--- src/rtl/ntt_stream_pkg.sv ---
// Shared types and default geometry for the NTT memory streamer.
package ntt_stream_pkg;

    localparam int unsigned DEF_D_WIDTH = 32;
    localparam int unsigned DEF_BN      = 16;
    localparam int unsigned DEF_MA      = 64;

    localparam int unsigned BANK_W = $clog2(DEF_BN);
    localparam int unsigned ROW_W  = $clog2(DEF_MA);
    localparam int unsigned DEGREE = DEF_BN * DEF_MA;

    typedef logic [DEF_D_WIDTH-1:0] coef_t;

    typedef enum logic [1:0] {
        IDLE,
        LOAD,
        UNLOAD
    } state_t;

endpackage

--- src/rtl/ntt_stream_fifo.sv ---
// Small synchronous FIFO with occupancy count; buffers UNLOAD read returns.
module ntt_stream_fifo #(
    parameter int unsigned DEPTH = 2,
    parameter int unsigned W     = 32,
    localparam int unsigned CNT_W = $clog2(DEPTH + 1),
    localparam int unsigned PTR_W = (DEPTH > 1) ? $clog2(DEPTH) : 1
) (
    input  logic             clk,
    input  logic             rst_n,
    input  logic             flush,
    input  logic             push,
    input  logic [W-1:0]     wdata,
    input  logic             pop,
    output logic [W-1:0]     rdata,
    output logic [CNT_W-1:0] count
);

    logic [W-1:0]     mem_q [DEPTH];
    logic [PTR_W-1:0] wr_ptr_q, rd_ptr_q;
    logic [CNT_W-1:0] count_q;
    logic             do_push, do_pop;

    function automatic logic [PTR_W-1:0] next_ptr(input logic [PTR_W-1:0] p);
        return (p == PTR_W'(DEPTH - 1)) ? '0 : p + 1'b1;
    endfunction

    always_comb begin
        do_pop  = pop && (count_q != '0);
        do_push = push && ((count_q != CNT_W'(DEPTH)) || do_pop);
    end

    always_ff @(posedge clk or negedge rst_n) begin
        if (!rst_n) begin
            for (int i = 0; i < DEPTH; i++) mem_q[i] <= '0;
            wr_ptr_q <= '0;
            rd_ptr_q <= '0;
            count_q  <= '0;
        end else if (flush) begin
            wr_ptr_q <= '0;
            rd_ptr_q <= '0;
            count_q  <= '0;
        end else begin
            if (do_push) begin
                mem_q[wr_ptr_q] <= wdata;
                wr_ptr_q        <= next_ptr(wr_ptr_q);
            end
            if (do_pop) rd_ptr_q <= next_ptr(rd_ptr_q);
            count_q <= count_q + CNT_W'(do_push) - CNT_W'(do_pop);
        end
    end

    assign rdata = mem_q[rd_ptr_q];
    assign count = count_q;

endmodule

--- src/rtl/ntt_mem_streamer.sv ---
// Streams coefficients into (LOAD) and out of (UNLOAD) the banked polynomial memory,
// coefficient n living at bank n%BN, row n/BN.
module ntt_mem_streamer
    import ntt_stream_pkg::*;
#(
    parameter int unsigned D_WIDTH = DEF_D_WIDTH,
    parameter int unsigned BN      = DEF_BN,
    parameter int unsigned MA      = DEF_MA,
    parameter int unsigned RD_LAT  = 1,
    localparam int unsigned BANK_BITS = $clog2(BN),
    localparam int unsigned ROW_BITS  = $clog2(MA)
) (
    input  logic                 clk,
    input  logic                 rst_n,
    input  logic [D_WIDTH-1:0]   modulus,
    input  logic                 start,
    input  logic                 mode,
    input  logic                 abort,
    output logic                 busy,
    output logic                 done,
    output logic                 range_err,
    input  logic                 s_valid,
    output logic                 s_ready,
    input  logic [D_WIDTH-1:0]   s_data,
    output logic                 m_valid,
    input  logic                 m_ready,
    output logic [D_WIDTH-1:0]   m_data,
    output logic                 m_last,
    output logic                 mem_we,
    output logic [BANK_BITS-1:0] mem_bank,
    output logic [ROW_BITS-1:0]  mem_row,
    output logic [D_WIDTH-1:0]   mem_wdata,
    output logic                 mem_re,
    input  logic [D_WIDTH-1:0]   mem_rdata
);

    localparam int unsigned N_COEF = BN * MA;
    localparam int unsigned IDX_W  = $clog2(N_COEF);
    localparam int unsigned DEPTH  = RD_LAT + 1;
    localparam int unsigned CNT_W  = $clog2(DEPTH + 1);
    localparam int unsigned OCC_W  = CNT_W + 1;

    state_t               state_q, state_d;
    logic [BANK_BITS-1:0] bank_cnt_q, bank_cnt_d;
    logic [ROW_BITS-1:0]  row_cnt_q, row_cnt_d;
    logic [IDX_W-1:0]     out_cnt_q, out_cnt_d;
    logic                 range_err_q, range_err_d;
    logic                 done_q, done_d;
    logic                 issue_done_q, issue_done_d;
    logic [RD_LAT-1:0]    rd_pipe_q, rd_pipe_d;

    logic [D_WIDTH-1:0]   fifo_rdata;
    logic [CNT_W-1:0]     fifo_count;
    logic [OCC_W-1:0]     inflight;
    logic                 credit_ok, load_hs, pop, at_last, advance, over;

    always_comb begin
        inflight = '0;
        for (int i = 0; i < RD_LAT; i++) inflight = inflight + OCC_W'(rd_pipe_q[i]);
    end

    always_comb begin
        over      = s_data >= modulus;
        s_ready   = (state_q == LOAD) && !abort;
        load_hs   = s_valid && s_ready;
        mem_we    = load_hs;
        mem_wdata = load_hs ? (over ? s_data - modulus : s_data) : '0;

        m_valid = (state_q == UNLOAD) && (fifo_count != '0) && !abort;
        m_data  = m_valid ? fifo_rdata : '0;
        m_last  = m_valid && (out_cnt_q == IDX_W'(N_COEF - 1));
        pop     = m_valid && m_ready;

        // A slot freed by this cycle's pop may be re-credited at once to sustain one beat/cycle.
        credit_ok = (inflight + OCC_W'(fifo_count)) < (OCC_W'(DEPTH) + OCC_W'(pop));
        mem_re    = (state_q == UNLOAD) && !abort && !issue_done_q && credit_ok;

        mem_bank = bank_cnt_q;
        mem_row  = row_cnt_q;
        at_last  = (bank_cnt_q == BANK_BITS'(BN - 1)) && (row_cnt_q == ROW_BITS'(MA - 1));
        advance  = load_hs || mem_re;
    end

    always_comb begin
        rd_pipe_d = '0;
        if (!abort) begin
            rd_pipe_d[0] = mem_re;
            for (int i = 1; i < RD_LAT; i++) rd_pipe_d[i] = rd_pipe_q[i-1];
        end
    end

    always_comb begin
        state_d      = state_q;
        bank_cnt_d   = bank_cnt_q;
        row_cnt_d    = row_cnt_q;
        out_cnt_d    = out_cnt_q;
        range_err_d  = range_err_q;
        issue_done_d = issue_done_q;
        done_d       = 1'b0;

        if (advance) begin
            bank_cnt_d = bank_cnt_q + 1'b1;
            if (bank_cnt_q == BANK_BITS'(BN - 1)) row_cnt_d = row_cnt_q + 1'b1;
        end

        if (abort) begin
            state_d = IDLE;
        end else begin
            case (state_q)
                IDLE: begin
                    if (start) begin
                        state_d      = mode ? UNLOAD : LOAD;
                        bank_cnt_d   = '0;
                        row_cnt_d    = '0;
                        out_cnt_d    = '0;
                        range_err_d  = 1'b0;
                        issue_done_d = 1'b0;
                    end
                end
                LOAD: begin
                    if (load_hs) begin
                        if (over) range_err_d = 1'b1;
                        if (at_last) begin
                            done_d  = 1'b1;
                            state_d = IDLE;
                        end
                    end
                end
                UNLOAD: begin
                    if (mem_re && at_last) issue_done_d = 1'b1;
                    if (pop) begin
                        out_cnt_d = out_cnt_q + 1'b1;
                        if (m_last) begin
                            done_d  = 1'b1;
                            state_d = IDLE;
                        end
                    end
                end
                default: state_d = IDLE;
            endcase
        end
    end

    always_ff @(posedge clk or negedge rst_n) begin
        if (!rst_n) begin
            state_q      <= IDLE;
            bank_cnt_q   <= '0;
            row_cnt_q    <= '0;
            out_cnt_q    <= '0;
            range_err_q  <= 1'b0;
            done_q       <= 1'b0;
            issue_done_q <= 1'b0;
            rd_pipe_q    <= '0;
        end else begin
            state_q      <= state_d;
            bank_cnt_q   <= bank_cnt_d;
            row_cnt_q    <= row_cnt_d;
            out_cnt_q    <= out_cnt_d;
            range_err_q  <= range_err_d;
            done_q       <= done_d;
            issue_done_q <= issue_done_d;
            rd_pipe_q    <= rd_pipe_d;
        end
    end

    ntt_stream_fifo #(
        .DEPTH(DEPTH),
        .W    (D_WIDTH)
    ) u_fifo (
        .clk  (clk),
        .rst_n(rst_n),
        .flush(abort),
        .push (rd_pipe_q[RD_LAT-1]),
        .wdata(mem_rdata),
        .pop  (pop),
        .rdata(fifo_rdata),
        .count(fifo_count)
    );

    assign busy      = state_q != IDLE;
    assign done      = done_q;
    assign range_err = range_err_q;

endmodule

--- config.mk ---
export PLATFORM = ihp-sg13g2
export DESIGN_NAME = ntt_mem_streamer
export DESIGN_NICKNAME = d
export VERILOG_FILES = /design/src/rtl/ntt_stream_pkg.sv /design/src/rtl/ntt_stream_fifo.sv /design/src/rtl/ntt_mem_streamer.sv
export SDC_FILE = /design/constraint.sdc
export NUM_CORES = 1
export LEC_CHECK = 0
export ABC_AREA = 1
export ABC_CLOCK_PERIOD_IN_PS = 3500
export BUFFER_PORTS_ARGS = -buffer_cell sg13g2_buf_4
export CORE_MARGIN = 20
export CORE_UTILIZATION = 55
export CTS_CLUSTER_DIAMETER = 80
export DETAILED_ROUTE_END_ITERATION = 16
export PLACE_DENSITY = 0.83
export SLEW_MARGIN = 20
export SYNTH_ARGS = -nofsm -noshare
export SYNTH_HDL_FRONTEND = slang
export SYNTH_SLANG_ARGS = --single-unit
--- constraint.sdc ---
create_clock -name clk -period 3.5 [get_ports clk]
set_input_delay 0.7 -clock clk [delete_from_list [all_inputs] [get_ports clk]]
set_output_delay 0.7 -clock clk [all_outputs]
set_load 0.01 [all_outputs]
--- ihp-sg13g2_excerpts/config.mk ---
# Some lines of ihp-sg13g2/config.mk
# The design's config.mk overrides what is set with ?=.
export DONT_USE_CELLS += \
sg13g2_lgcp_1 \
sg13g2_sighold \
sg13g2_slgcp_1 \
sg13g2_dfrbp_2
export IO_PLACER_V ?= Metal2
export IO_PLACER_H ?= Metal3
export CORE_MARGIN ?= 17.5
export PLACE_DENSITY ?= 0.65
export MIN_ROUTING_LAYER    ?= Metal2
export MAX_ROUTING_LAYER    ?= Metal5
--- ihp-sg13g2_excerpts/tech.lef ---
# Some lines of ihp-sg13g2/lef/sg13g2_tech.lef
LAYER Metal2
  TYPE ROUTING ;
  DIRECTION VERTICAL ;
  PITCH 0.48 ;
  WIDTH 0.20 ;
END Metal2
LAYER Metal3
  TYPE ROUTING ;
  DIRECTION HORIZONTAL ;
  PITCH 0.42 ;
  WIDTH 0.20 ;
END Metal3
LAYER Metal4
  TYPE ROUTING ;
  DIRECTION VERTICAL ;
  PITCH 0.48 ;
  WIDTH 0.20 ;
END Metal4
LAYER Metal5
  TYPE ROUTING ;
  DIRECTION HORIZONTAL ;
  PITCH 0.42 ;
  WIDTH 0.20 ;
END Metal5
# Some lines of ihp-sg13g2/lef/sg13g2_stdcell.lef
SITE CoreSite
  CLASS CORE ;
  SIZE 0.48 BY 3.78 ;
END CoreSite
--- ihp-sg13g2_excerpts/setRC.tcl ---
# Some lines of ihp-sg13g2/setRC.tcl
# kohm/um and pF/um, for estimates until the routed wires are extracted.
set_layer_rc -layer Metal2 -resistance 2.53519E-03 -capacitance 1.69121E-04
set_layer_rc -layer Metal3 -resistance 1.54329E-03 -capacitance 1.82832E-04
set_layer_rc -layer Metal4 -resistance 6.31424E-04 -capacitance 1.66454E-04
set_layer_rc -layer Metal5 -resistance 6.84051E-04 -capacitance 8.57431E-05
set_wire_rc -signal -resistance 2.07259E-03 -capacitance 1.73072E-04
set_wire_rc -clock -resistance 2.48603E-03 -capacitance 1.44812E-04
--- ihp-sg13g2_excerpts/cells.lib ---
/* An excerpt, not the whole library; the values are those that the flow read. It holds, for a
   selection of cell families, the type with the most instances after synthesis of run 1. It also
   covers part of the worst setup path after synthesis of run 1. Some of that path's arcs have their
   delay table, in full. Further tables are examples, with their first few index points only.
   Everything else is left out. */
/* ihp-sg13g2/lib/sg13g2_stdcell_typ_1p20V_25C.lib */
library (sg13g2_stdcell_typ_1p20V_25C) {
  delay_model : table_lookup;
  capacitive_load_unit (1,pf);
  leakage_power_unit : "1pW";
  time_unit : "1ns";
  voltage_unit : "1V";
  nom_temperature : 25;
  nom_voltage : 1.2;
  operating_conditions (sg13g2_stdcell_typ_1p20V_25C) {
    process : 1;
    temperature : 25;
    voltage : 1.2;
  }
  power_lut_template (POWER_7x7ds1) {
    variable_1 : input_transition_time;
    variable_2 : total_output_net_capacitance;
  }
  lu_table_template (TIMING_DELAY_7x7ds1) {
    variable_1 : input_net_transition;
    variable_2 : total_output_net_capacitance;
  }
  power_lut_template (passive_POWER_7x1ds1) {
    variable_1 : input_transition_time;
  }
  cell (sg13g2_dfrbpq_1) {
    area : 48.9888;
    cell_leakage_power : 510.516;
    pin (Q) {
      direction : "output";
      function : "IQ";
    }
    pin (CLK) {
      direction : "input";
      capacitance : 0.00276968;
      internal_power () {
        rise_power (passive_POWER_7x1ds1) {
          index_1 ("0.0186, 0.0966");
          values ( \
            "0.0110468, 0.0106605" \
          );
        }
      }
    }
    pin (D) {
      direction : "input";
      capacitance : 0.00141962;
    }
    pin (RESET_B) {
      direction : "input";
      capacitance : 0.00508666;
    }
    ff (IQ,IQN) {
      clear : "RESET_B'";
      clocked_on : "CLK";
      next_state : "D";
    }
  }
  cell (sg13g2_inv_1) {
    area : 5.4432;
    cell_leakage_power : 63.0032;
    pin (Y) {
      direction : "output";
      function : "!(A)";
    }
    pin (A) {
      direction : "input";
      capacitance : 0.00286745;
    }
  }
  cell (sg13g2_inv_4) {
    area : 10.8864;
    pin (Y) {
      direction : "output";
      function : "!(A)";
      timing () {
        related_pin : "A";
        timing_sense : negative_unate;
        timing_type : combinational;
        cell_fall (TIMING_DELAY_7x7ds1) {
          index_1 ("0.0186, 0.0966, 0.174, 0.3294, 0.6408, 1.263, 2.5074");
          index_2 ("0.001, 0.0936, 0.156, 0.2592, 0.432, 0.72, 1.2");
          values ( \
            "0.0162646, 0.0721143, 0.106943, 0.164463, 0.260761, 0.421334, 0.688736", \
            "0.0319803, 0.117677, 0.155566, 0.214491, 0.310953, 0.471342, 0.73874", \
            "0.0399339, 0.151627, 0.196367, 0.260684, 0.359729, 0.520436, 0.787565", \
            "0.0498548, 0.202455, 0.260076, 0.338028, 0.4494, 0.616963, 0.884761", \
            "0.0632911, 0.277363, 0.355427, 0.458509, 0.59727, 0.791468, 1.07765", \
            "0.0809626, 0.381209, 0.492814, 0.63427, 0.822692, 1.06998, 1.41155", \
            "0.10351, 0.516585, 0.67809, 0.883321, 1.14304, 1.48649, 1.93155" \
          );
        }
      }
    }
    pin (A) {
      direction : "input";
      capacitance : 0.0112211;
    }
  }
  cell (sg13g2_nand2_1) {
    area : 7.2576;
    cell_leakage_power : 81.2456;
    pin (Y) {
      direction : "output";
      function : "!(A*B)";
      internal_power () {
        related_pin : "B";
        rise_power (POWER_7x7ds1) {
          index_1 ("0.0186, 0.0966");
          index_2 ("0.001, 0.0234, 0.039");
          values ( \
            "0.00191815, 0.00206323, 0.00203896", \
            "0.00176814, 0.00192937, 0.00193448" \
          );
        }
      }
    }
    pin (A) {
      direction : "input";
      capacitance : 0.00288593;
    }
    pin (B) {
      direction : "input";
      capacitance : 0.00297812;
    }
  }
  cell (sg13g2_o21ai_1) {
    area : 9.072;
    cell_leakage_power : 126.64;
    pin (Y) {
      direction : "output";
      function : "!((A1+A2)*B1)";
      timing () {
        related_pin : "A2";
        timing_sense : negative_unate;
        timing_type : combinational;
        cell_fall (TIMING_DELAY_7x7ds1) {
          index_1 ("0.0186, 0.0966, 0.174, 0.3294, 0.6408, 1.263, 2.5074");
          index_2 ("0.001, 0.0234, 0.039, 0.0648, 0.108, 0.18, 0.3");
          values ( \
            "0.0393224, 0.133673, 0.19786, 0.304057, 0.481726, 0.777599, 1.27088", \
            "0.0625656, 0.168741, 0.233757, 0.340186, 0.518086, 0.81456, 1.30742", \
            "0.0752713, 0.197652, 0.26575, 0.373535, 0.551716, 0.848064, 1.34173", \
            "0.0903018, 0.244209, 0.320506, 0.435625, 0.617644, 0.914489, 1.40805", \
            "0.105905, 0.314431, 0.408094, 0.540585, 0.739224, 1.04678, 1.54334", \
            "0.119384, 0.412472, 0.536391, 0.703169, 0.938571, 1.28172, 1.80436", \
            "0.127418, 0.532428, 0.707497, 0.935265, 1.23622, 1.65535, 2.25106" \
          );
        }
      }
    }
    pin (A1) {
      direction : "input";
      capacitance : 0.00337155;
    }
    pin (A2) {
      direction : "input";
      capacitance : 0.0033406;
    }
    pin (B1) {
      direction : "input";
      capacitance : 0.00320963;
    }
  }
}
## The excerpt's cells in the synthesized netlist of run 1

Cells by type:

| library cell | count | area of all instances (um^2) |
|---|---|---|
| nand2_1 | 216 | 1567.6 |
| o21ai_1 | 110 | 997.9 |
| inv_1 | 105 | 571.5 |
| dfrbpq_1 | 94 | 4604.9 |
| inv_4 | 3 | 32.7 |
| types not in the excerpt (21) | 352 | 3686.6 |
| total | 880 | 11461.3 |

## Slew, load and delay along the worst setup path after synthesis of run 1

Ideal clock, no wire load.

- Path type: input -> output
- Arrival at the input port: 0.7000 ns

Arc by arc:

| library cell | timing arc | edge in and out | input transition (ns) | load (pF) | cell delay (ns) | output arrival (ns) |
|---|---|---|---|---|---|---|
| inv_4 | A -> Y | rise -> fall | 0.0000 | 0.0110 | 0.0178 | 0.7178 |
| nor2_2 | B -> Y | fall -> rise | 0.0117 | 0.0088 | 0.0526 | 0.7703 |
| a21oi_2 | B1 -> Y | rise -> fall | 0.0527 | 0.0106 | 0.0422 | 0.8125 |
| nand2_2 | A -> Y | fall -> rise | 0.0523 | 0.0058 | 0.0366 | 0.8491 |
| nand3_1 | A -> Y | rise -> fall | 0.0336 | 0.0083 | 0.0942 | 0.9433 |
| nand2_2 | A -> Y | fall -> rise | 0.0940 | 0.0108 | 0.0575 | 1.0008 |
| nand2_2 | A -> Y | rise -> fall | 0.0461 | 0.0055 | 0.0457 | 1.0465 |
| nand2_2 | A -> Y | fall -> rise | 0.0404 | 0.0059 | 0.0334 | 1.0800 |
| nand3_1 | A -> Y | rise -> fall | 0.0332 | 0.0084 | 0.0945 | 1.1744 |
| nand2_2 | A -> Y | fall -> rise | 0.0975 | 0.0059 | 0.0488 | 1.2232 |
| nand3_1 | A -> Y | rise -> fall | 0.0379 | 0.0084 | 0.0962 | 1.3194 |
| nand2_2 | A -> Y | fall -> rise | 0.0975 | 0.0059 | 0.0488 | 1.3682 |
| [10 not listed] | -- | -- | -- | -- | -- | -- |
| nand2_2 | A -> Y | rise -> fall | 0.0434 | 0.0055 | 0.0449 | 2.0414 |
| nand2_2 | A -> Y | fall -> rise | 0.0350 | 0.0108 | 0.0396 | 2.0810 |
| nand2_2 | A -> Y | rise -> fall | 0.0432 | 0.0055 | 0.0449 | 2.1259 |
| nand2_2 | A -> Y | fall -> rise | 0.0350 | 0.0109 | 0.0398 | 2.1656 |
| nand2_2 | A -> Y | rise -> fall | 0.0426 | 0.0055 | 0.0447 | 2.2104 |
| nand2_2 | A -> Y | fall -> rise | 0.0350 | 0.0138 | 0.0443 | 2.2547 |
| nand2_2 | A -> Y | rise -> fall | 0.0489 | 0.0055 | 0.0466 | 2.3012 |
| nand2_2 | A -> Y | fall -> rise | 0.0346 | 0.0173 | 0.0496 | 2.3509 |
| buf_16 | A -> X | rise -> rise | 0.0563 | 0.0996 | 0.0939 | 2.4447 |
| buf_16 | A -> X | rise -> rise | 0.0399 | 0.0397 | 0.0740 | 2.5187 |
| o21ai_1 | A2 -> Y | rise -> fall | 0.0248 | 0.0031 | 0.0500 | 2.5686 |
| nor2_1 | A -> Y | fall -> rise | 0.0366 | 0.0100 | 0.1007 | 2.6694 |

- Arrival: 2.6694 ns
- Required time: 2.8000 ns
- Path slack: 0.1306 ns

==> results.txt, run 1 <==
outcome: finished, violations left
failing checks: fanout limit, setup timing
CTS root buf: buf_8
Synth Register Bits: 94
Fillers: 660
max incr delay on CP: 0.18 ns
GR peak layer: Metal2
site row count: 37
initial antenna violation count: 0
CP max FO: 5
relative slew slack: 88.3%
CP Class: primary input to output port
overall routed net length: 38300 um
total power: 3510 uW
die height: 184 um
CP Launch Point: s_data[1]
Syn Inst Count: 880
vias in the first global route: 7752
1st-iter DRT viols: 891
CP required: 2.80 ns
die width: 184 um
Flop pwr share: 50.7%
top post-synthesis cells by area: dfrbpq_1 (40%), nand2_1 (14%), o21ai_1 (8.7%)
syn avg cell area: 13.0 um^2
Max rail drop VDD: 3.94 mV
Critical R2R Launch: state_q[1]
Fin. Hold Viols: 0
post-route ant nets: 0
Area growth, synth to finish: 51.3%
placed cell count: 1140
initial core utilization: 56.9%
post-synth top area share: 40.2%
Setup WS post-layout: -0.906 ns
internal power: 2750 uW
Power Dens Cells: 202 nW/um^2
Multi-input gate area: 5790 um^2
most used cell, CP: nand2_2
multiplexer share of the synthesized area: 0%
# hold bufs at CTS: 0
first-pass GRT wire length: 51800 um
max-fanout violation count: 1
grt Metal2 use: 35.3%
via/cell ratio: 6.23
kind of cell adding the most delay to the critical path: simple AND/OR/NAND/NOR gates
H-tree Lvls: 4
first-pass detailed-route iteration total: 5
Register Area: 4600 um^2
Yosys warnings: 1
Pleak: 0.362 uW
simple-gate portion of the synthesized area: 27.4%
XOR/XNOR Fraction of Synth Area: 3.93%
Worst Path Arrival: 3.71 ns
Clock power frac: 28.4%
Sw Ratio: 21.6%
top cells by count, synth: nand2_1 (216), o21ai_1 (110), inv_1 (105), dfrbpq_1 (94), a21oi_1 (69)
Yosys cell types: 26
P_sw: 760 uW
Worst Tran Pin Value: 0.293 ns
largest area contributor in the netlist: dfrbpq_1
Die ar.: 34000 um^2
Nets: 1462
DP Wirelength: 21200 um
Metal3 usage: 18.0%
Post-synth top flop: dfrbpq_1
GR Overflow Total: 0
Routability Congestion: 0.578
Clock Latency Late Sink: 0.30 ns
Finished Layout Cells: 1359
count leader, synth: nand2_1
WP buf/inv: 6
Comb power frac: 20.9%
CTS tree: done
Util after Layout: 86.1%
clock buffer depth: 2
Buffers on Ports: 184
CTS buffer count: 17
f_max: 227 MHz
routing usage on Metal4: 2.20%
RSZ-0062 raised after global routing: yes
Final Max Slew Viols: 0
post-synthesis sequential area ratio: 40.2%
DP Area: 14600 um^2
final count of negative-setup-slack endpoints: 32
core area: 20100 um^2
share of layout cells above drive strength 1: 23.7%
DR WL/cell: 28.2 um
Worst setup EP type: output port
Tot GR Track Use: 13.3%
Hold Path Class: flop to flop
DRC viols: 0
final clock skew: 0.00562 ns
largest family of logic cells by synthesized area: simple AND/OR/NAND/NOR gates
post-synthesis compound-gate area fraction: 18.8%
largest net degree at the start of global routing: 17
Mapped Nets: 983
tap cells: 0
crit share post-route: 126%
startpoint types: primary input
Vias: 8462
max_cap viols: 0
Worst-path clk slew: 0.03 ns
IO Pins: 185
mapped cell area: 11500 um^2
CTS sink cnt: 94
Hold WS: 0.288 ns
Inserted Diodes: 0
worst hold start: u_fifo.mem_q[33]
CP max-delay cell: nand3_1
design area: 17300 um^2
minimum clock period: 4.41 ns
==> cell usage in the layout, fill, tap and decap left out, drive strengths merged <==
cell type and n:
dfrbpq 94, a21oi 101, o21ai 110, and2 1
nand4 6, nand2 242, inv 111, xnor2 21
nand3 17, a22oi 6, xor2 10, buf 513
nor2b 12, nor3 15, nand2b 26, nor2 74
==> path summary, 6_finish.rpt <==
kind / end / slack, ns / cells past startpoint
min in group asynchronous: u_fifo.mem_q[61] / 0.61 / 1
min reg2reg: u_fifo.mem_q[33] / 0.29 / 2
max reg2reg: mem_row[5] / 0.98 / 23
max: mem_wdata[13] / -0.91 / 37
max in group asynchronous: u_fifo.wr_ptr_q / 2.11 / 4
min: u_fifo.mem_q[33] / 0.29 / 2
==> state kept, by name, summed over array words and instances (netlist names) <==
| name | flops |
|---|---|
| mem_row | 6 |
| u_fifo.mem_q | 64 |
| u_fifo.count | 2 |
| issue_done_q | 1 |
| range_err | 1 |
| mem_bank | 4 |
| u_fifo.rd_ptr_q | 1 |
| done | 1 |
| rd_pipe_q | 1 |
| out_cnt_q | 10 |
| u_fifo.wr_ptr_q | 1 |
| state_q | 2 |
==> power by group through the flow <==
stage	registers, uW	logic, uW	clock network (uW)
floorplan	1770	323	0
global placement	1790	499	0
detailed placement	1790	513	0
CTS	1780	609	1000
global route	1790	785	1040
finish	1780	734	996
==> repair_timing <==
item / 4_1_cts / 5_1_grt
resized for setup: 22 / 50
pin swaps: 10 / 23
endpoints found under the setup margin: 32 / 32
setup buffers: 173 / 44
hold endpoints to repair: 0 / 0
==> worst min-delay path: cells and delay by family, from the launching register on <==
family / cells / cell delay (ns)
AO/OA/AOI/OAI: 1 / 0.04
flip-flops: 1 / 0.17
AND/OR/NAND/NOR: 1 / 0.04
==> per-layer routing <==
metal	share of wire, %	wire length [um]
Metal2	47	17900
Metal3	38	14500
Metal4	15	5730
Metal5	0.34	129
==> cell type report <==
type / count / share of cell area [%]
Clock buffer: 17 / 4.32
Sequential cell: 94 / 26.6
Timing Repair Buffer: 496 / 32.1
Multi-Input combinational cell: 641 / 33.4
Inverter: 109 / 3.57
Clock inverter: 2 / 0.0628
==> through the flow <==
step                      setup WS (ns)  TNS, ns
after CTS                        -0.220    -6.52
after global routing              -1.07   -32.27
after global placement           -0.195    -5.73
after detailed placement         -0.288    -8.18
final                            -0.906   -26.93
after floorplan                   0.131        0
==> cells by family after synthesis <==
group / after synthesis
compound gates: 217
flops: 94
buf+inv: 145
simple gates: 393
xor+xnor: 31
(Power assumes the default switching activity.)
==> inputs of run 2 (changes only) <==
- ABC_CLOCK_PERIOD_IN_PS: 3500 -> 3800
- CORE_UTILIZATION: 55 -> 50
- PLACE_DENSITY: 0.83 -> 0.79
- clock period: 3.5 -> 3.8 ns (I/O delays scaled with it)
==> run 2 against run 1 <==
The run still ends with fanout limit, setup timing unresolved. Die area increased by 7.8%. Clock-buffer cell count unchanged. Largest power group unchanged. Global-route usage decreased by 2.9 points. Critical path type unchanged. Sequential power decreased by 8%. First-iteration DRC count decreased by 55%. Combinational power decreased by 25%. Largest cell class unchanged. Design area decreased by 5.8%. Flip-flop and latch count unchanged. Critical path depth decreased by 3. Sequential share of layout area increased by 1.6 points. Final cell count decreased by 8.2%.
==> results.txt, run 2 (synthesis results as in run 1) <==
CP max-delay cell: xor2_1 (was nand3_1)
vias in the first global route: 6748 (was 7752)
placed cell count: 1124 (was 1140)
failing checks: fanout limit, setup timing (unchanged)
overall routed net length: 28800 um (was 38300 um)
CTS root buf: buf_8 (unchanged)
CP required: 3.04 ns (was 2.80 ns)
die width: 191 um (was 184 um)
crit share post-route: 103%
final clock skew: 0.00578 ns (was 0.00562 ns)
Inserted Diodes: 0 (unchanged)
f_max: 255 MHz
max reg flops: 64 (unchanged)
Hold Path Class: flop to flop (unchanged)
DR WL/cell: 23.1 um (was 28.2 um)
H-tree Lvls: 4 (unchanged)
Tot GR Track Use: 10.3% (was 13.3%)
Clock Latency Late Sink: 0.29 ns (was 0.30 ns)
Die ar.: 36600 um^2 (was 34000 um^2)
clock buffer depth: 2 (unchanged)
CTS buffer count: 17 (unchanged)
minimum clock period: 3.93 ns
final count of negative-setup-slack endpoints: 32 (unchanged)
startpoint types: primary input (unchanged)
Power Dens Cells: 190 nW/um^2 (was 202 nW/um^2)
CP Class: primary input to output port (unchanged)
CP max FO: 2 (was 5)
post-route ant nets: 0 (unchanged)
WP buf/inv: 15 (was 6)
Worst setup EP type: output port (unchanged)
IO Pins: 185 (unchanged)
Worst Tran Pin Value: 0.327 ns (was 0.293 ns)
first-pass detailed-route iteration total: 4 (was 5)
Area growth, synth to finish: 42.6% (was 51.3%)
Routability Congestion: 0.594 (was 0.578)
first-pass GRT wire length: 44000 um (was 51800 um)
Max rail drop VDD: 6.73 mV (was 3.94 mV)
1st-iter DRT viols: 398 (was 891)
initial antenna violation count: 0 (unchanged)
share of layout cells above drive strength 1: 24.8% (was 23.7%)
Vias: 6901 (was 8462)
DRC viols: 0 (unchanged)
Buffers on Ports: 184 (unchanged)
Final Max Slew Viols: 0 (unchanged)
Pleak: 0.523 uW (was 0.362 uW)
max_cap viols: 0 (unchanged)
most common cell after layout, fill and taps aside: nand2_1 (was buf_1)
die height: 191 um (was 184 um)
CTS tree: done (unchanged)
Fin. Hold Viols: 0 (unchanged)
max-fanout violation count: 1 (unchanged)
kind of cell adding the most delay to the critical path: simple AND/OR/NAND/NOR gates (unchanged)
DP Wirelength: 21200 um (about the same)
largest net degree at the start of global routing: 17 (unchanged)
total power: 3110 uW (was 3510 uW)
relative slew slack: 87.0% (was 88.3%)
Top reg by flops: u_fifo.mem_q (unchanged)
Worst Path Arrival: 3.17 ns (was 3.71 ns)
via/cell ratio: 5.53 (was 6.23)
core area: 22300 um^2 (was 20100 um^2)
RSZ-0062 raised after global routing: yes (unchanged)
tap cells: 0 (unchanged)
Nets: 1350 (was 1462)
Setup WS post-layout: -0.126 ns (was -0.906 ns)
most used cell, CP: buf_1 (was nand2_2)
Finished Layout Cells: 1247 (was 1359)
GR Overflow Total: 0 (unchanged)
site row count: 39 (was 37)
Worst-path clk slew: 0.03 ns (about the same)
most frequent cells in the layout: nand2_1 (199), buf_1 (182), buf_4 (167), o21ai_1 (110), inv_1 (107) (was buf_1 (274), nand2_1 (210), buf_4 (163), o21ai_1 (110), inv_1 (107))
max incr delay on CP: 0.15 ns (was 0.18 ns)
outcome: finished, violations left (unchanged)
CTS sink cnt: 94 (unchanged)
initial core utilization: 51.4% (was 56.9%)
==> run 2: cell types whose count changed in the layout (fill, tap and decap cells not counted), moves of 2 or more <==
cell,change
buf_2,-15
a21oi_2,-2
a21oi_1,+2
nand2_2,+11
buf_1,-92
buf_16,-3
buf_8,-6
buf_4,+4
nand2_1,-11
==> run 2: layout make-up <==
| class | count | area [um^2] |
|---|---|---|
| fillers | 999 | 5950 |
| repair buffers | 384 | 4540 |
| multi-input cells | 641 | 5810 |
| clock inverters | 2 | 10.9 |
| flip-flops and latches | 94 | 4600 |
| clock buffers | 17 | 749 |
| inverters | 109 | 619 |
==> run 2: path summary, 6_finish.rpt <==
| path | from | end | cells past startpoint | slack, ns |
|---|---|---|---|---|
| worst max-delay path | s_data[1] | mem_wdata[16] | 34 | -0.13 |
| worst min register to register | u_fifo.mem_q[53] | u_fifo.mem_q[53] | 2 | 0.29 |
| worst min-delay path | u_fifo.mem_q[53] | u_fifo.mem_q[53] | 2 | 0.29 |
| worst max register to register | state_q[1] | mem_row[4] | 23 | 1.42 |
| min in group asynchronous | rst_n | u_fifo.mem_q[22] | 1 | 0.66 |
| max in group asynchronous | rst_n | issue_done_q | 5 | 2.27 |
==> run 2: timing repair <==
item                                    in CTS  in global routing
resized for setup                           23                 34
gates cloned                                 0                  0
pin swaps                                   10                 17
hold buffers                                 0                  0
endpoints found under the setup margin      31                 32
setup buffers                              108                 16
==> run 2: report_power, final <==
part	total, uW	internal [uW]	switching (uW)
clock	916	631	285
sequential	1640	1580	62.5
combinational	551	275	276
==> run 2: routing by layer <==
| layer | track usage [%] | wire, um | vias to the layer above |
|---|---|---|---|
| Metal1 | - | - | 3618 |
| Metal2 | 26.6 | 15500 | 3101 |
| Metal3 | 15.9 | 12400 | 182 |
| Metal4 | 0.135 | 1000 | 0 |
| Metal5 | 0 | 0 | - |
==> run 2: worst min-delay path, stage by stage, from the launching register on <==
cell and delay, ns:
dfrbpq_1 0.18, nand2_1 0.04, o21ai_1 0.04
==> run 2: per-stage QoR <==
| step | util (%) | cell area [um^2] | setup WS, ns | setup TNS [ns] | hold WS, ns |
|---|---|---|---|---|---|
| after global routing | 73.3 | 16300 | -0.359 | -10.31 | 0.305 |
| after CTS | 72.4 | 16100 | -0.0295 | -0.458 | 0.290 |
| final | 73.3 | 16300 | -0.126 | -2.78 | 0.290 |
| after floorplan | - | 11500 | 0.311 | 0 | 0.261 |
| after global placement | 64.7 | 14400 | -0.0232 | -0.0416 | 0.274 |
| after detailed placement | 64.7 | 14400 | -0.139 | -2.02 | 0.282 |
==> inputs of run 3 (changes only) <==
- BUFFER_PORTS_ARGS: -buffer_cell sg13g2_buf_4 -> -buffer_cell sg13g2_buf_2
- CORE_MARGIN: 20 -> default
==> run 3 against run 2 <==
The run still ends with fanout limit, setup timing unresolved. Fmax decreased by 1.6%. Register-to-register slack lost 0.04 ns. Critical endpoint is now mem_wdata[4]. Critical path depth is 1 higher. Via count shrank 2.1%. Flip-flop and latch count stayed put. Wire length shrank 7.5%. Design area decreased by 7.4%. First-iteration DRC count fell by 11%. Largest cell class unchanged. Power fell by 1.3%. Clock-buffer cell count is the same. Clock power about the same.
==> results.txt, run 3 (synthesis results as in run 1) <==
outcome: finished, violations left (unchanged)
failing checks: fanout limit, setup timing (unchanged)
overall routed net length: 26700 um (was 28800 um)
relative slew slack: 88.8% (was 87.0%)
initial core utilization: 51.6% (was 51.4%)
Setup WS post-layout: -0.188 ns (was -0.126 ns)
most used cell, CP: buf_1 (unchanged)
max-fanout violation count: 1 (unchanged)
kind of cell adding the most delay to the critical path: buffers and inverters (was simple AND/OR/NAND/NOR gates)
share of layout cells above drive strength 1: 24.5% (was 24.8%)
final count of negative-setup-slack endpoints: 32 (unchanged)
initial antenna violation count: 0 (unchanged)
GR Overflow Total: 0 (unchanged)
CTS root buf: buf_8 (unchanged)
Worst Path Arrival: 3.23 ns (was 3.17 ns)
post-route ant nets: 0 (unchanged)
Top reg by flops: u_fifo.mem_q (unchanged)
DR WL/cell: 21.8 um (was 23.1 um)
Area growth, synth to finish: 32.0% (was 42.6%)
max incr delay on CP: 0.10 ns (was 0.15 ns)
Multi-input gate area: 5780 um^2 (was 5810 um^2)
CP max FO: 2 (unchanged)
crit share post-route: 105% (was 103%)
IO Pins: 185 (unchanged)
Tot GR Track Use: 10.0% (was 10.3%)
H-tree Lvls: 4 (unchanged)
CTS tree: done (unchanged)
Power Dens Cells: 202 nW/um^2 (was 190 nW/um^2)
site row count: 39 (unchanged)
startpoint types: primary input (unchanged)
CTS buffer count: 17 (unchanged)
minimum clock period: 3.99 ns (was 3.93 ns)
Worst-path clk slew: 0.03 ns (about the same)
Hold Path Class: flop to flop (unchanged)
Routability Congestion: 0.576 (was 0.594)
Die ar.: 34700 um^2 (was 36600 um^2)
design area: 15100 um^2 (was 16300 um^2)
1st-iter DRT viols: 356 (was 398)
Fin. Hold Viols: 0 (unchanged)
final clock skew: 0.00714 ns (was 0.00578 ns)
Register Area: 4600 um^2 (unchanged)
tap cells: 0 (unchanged)
WP buf/inv: 28 (was 15)
core area: 22200 um^2 (was 22300 um^2)
# hold bufs at CTS: 0 (unchanged)
Inserted Diodes: 0 (unchanged)
Util after Layout: 68.1% (was 73.3%)
vias in the first global route: 6785 (was 6748)
first-pass GRT wire length: 41000 um (was 44000 um)
DRC viols: 0 (unchanged)
via/cell ratio: 5.52 (was 5.53)
RSZ-0062 raised after global routing: yes (unchanged)
CP required: 3.04 ns (about the same)
largest net degree at the start of global routing: 17 (unchanged)
Nets: 1328 (was 1350)
pre-CTS setup slack: -0.0516 ns (was -0.139 ns)
CP max-delay cell: a21oi_2 (was xor2_1)
total power: 3060 uW (was 3110 uW)
first-pass detailed-route iteration total: 4 (unchanged)
Clock Latency Late Sink: 0.30 ns (was 0.29 ns)
Vias: 6758 (was 6901)
f_max: 251 MHz (was 255 MHz)
max reg flops: 64 (unchanged)
Final Max Slew Viols: 0 (unchanged)
clock buffer depth: 2 (unchanged)
Worst Tran Pin Value: 0.280 ns (was 0.327 ns)
CTS sink cnt: 94 (unchanged)
Finished Layout Cells: 1225 (was 1247)
most frequent cells in the layout: nand2_1 (209), buf_2 (188), buf_1 (159), o21ai_1 (110), inv_1 (107) (was nand2_1 (199), buf_1 (182), buf_4 (167), o21ai_1 (110), inv_1 (107))
die height: 186 um (was 191 um)
DP Area: 13400 um^2 (was 14400 um^2)
die width: 186 um (was 191 um)
DP Wirelength: 19900 um (was 21200 um)
most common cell after layout, fill and taps aside: nand2_1 (unchanged)
Pleak: 0.560 uW (was 0.523 uW)
Fillers: 1066 (was 999)
CP Class: primary input to output port (unchanged)
Buffers on Ports: 184 (unchanged)
max_cap viols: 0 (unchanged)
placed cell count: 1119 (was 1124)
Worst setup EP type: output port (unchanged)
Max rail drop VDD: 3.24 mV (was 6.73 mV)
-- run 3: cell types whose count changed in the layout (fill, tap and decap cells not counted), sizes merged --
cell / previous run / this run
buf: 401 / 379
-- run 3: metrics by stage --
step / hold slack, ns / setup TNS [ns]
2_1_floorplan: 0.261 / 0
3_3_place_gp: 0.271 / -0.00347
3_5_place_dp: 0.281 / -0.871
4_1_cts: 0.290 / -0.00162
5_1_grt: 0.302 / -11.95
6_report: 0.287 / -4.54
-- run 3: layout make-up --
| cell class | instances | area share [%] |
|---|---|---|
| timing repair buffer | 362 | 22.2 |
| clock buffer | 17 | 4.95 |
| sequential | 94 | 30.4 |
| inverter | 109 | 4.14 |
| multi-input combinational | 641 | 38.2 |
| clock inverter | 2 | 0.0719 |
-- run 3: final timing paths --
| check | startpoint | to | slack [ns] | cells past startpoint |
|---|---|---|---|---|
| worst max register to register | state_q[1] | mem_row[4] | 1.38 | 23 |
| min in group asynchronous | rst_n | u_fifo.mem_q[29] | 0.86 | 2 |
| max in group asynchronous | rst_n | mem_bank[0] | 2.38 | 4 |
| worst max-delay path | s_data[1] | mem_wdata[4] | -0.19 | 35 |
| worst min register to register | range_err | range_err | 0.29 | 2 |
| worst min-delay path | range_err | range_err | 0.29 | 2 |
-- run 3: worst register-to-register path, delay by kind of cell, from the launching register on --
family          cells  stage delay, ns
flops               1            0.19
simple gates       15            1.44
buf+inv             5            0.31
xor+xnor            1            0.16
compound gates      2            0.20
-- run 3: timing repair --
action,in CTS,in global routing
endpoints found under the setup margin,28,32
resized for setup,8,26
setup buffers,84,15
pin swaps,3,18
-- run 3: per-layer routing --
metal / part of all wire (%) / vias to the layer above / wire (um) / global-route usage [%]
Metal5: 0 / - / 0 / 0
Metal4: 3.5 / 0 / 940 / 0.451
Metal3: 43 / 180 / 11500 / 15.8
Metal2: 53 / 3006 / 14200 / 24.9
Metal1: - / 3572 / - / -
-- run 3: report_power, final --
group,switching [uW],internal (uW)
clock,283,631
sequential,59.5,1580
combinational,270,244
total,612,2450
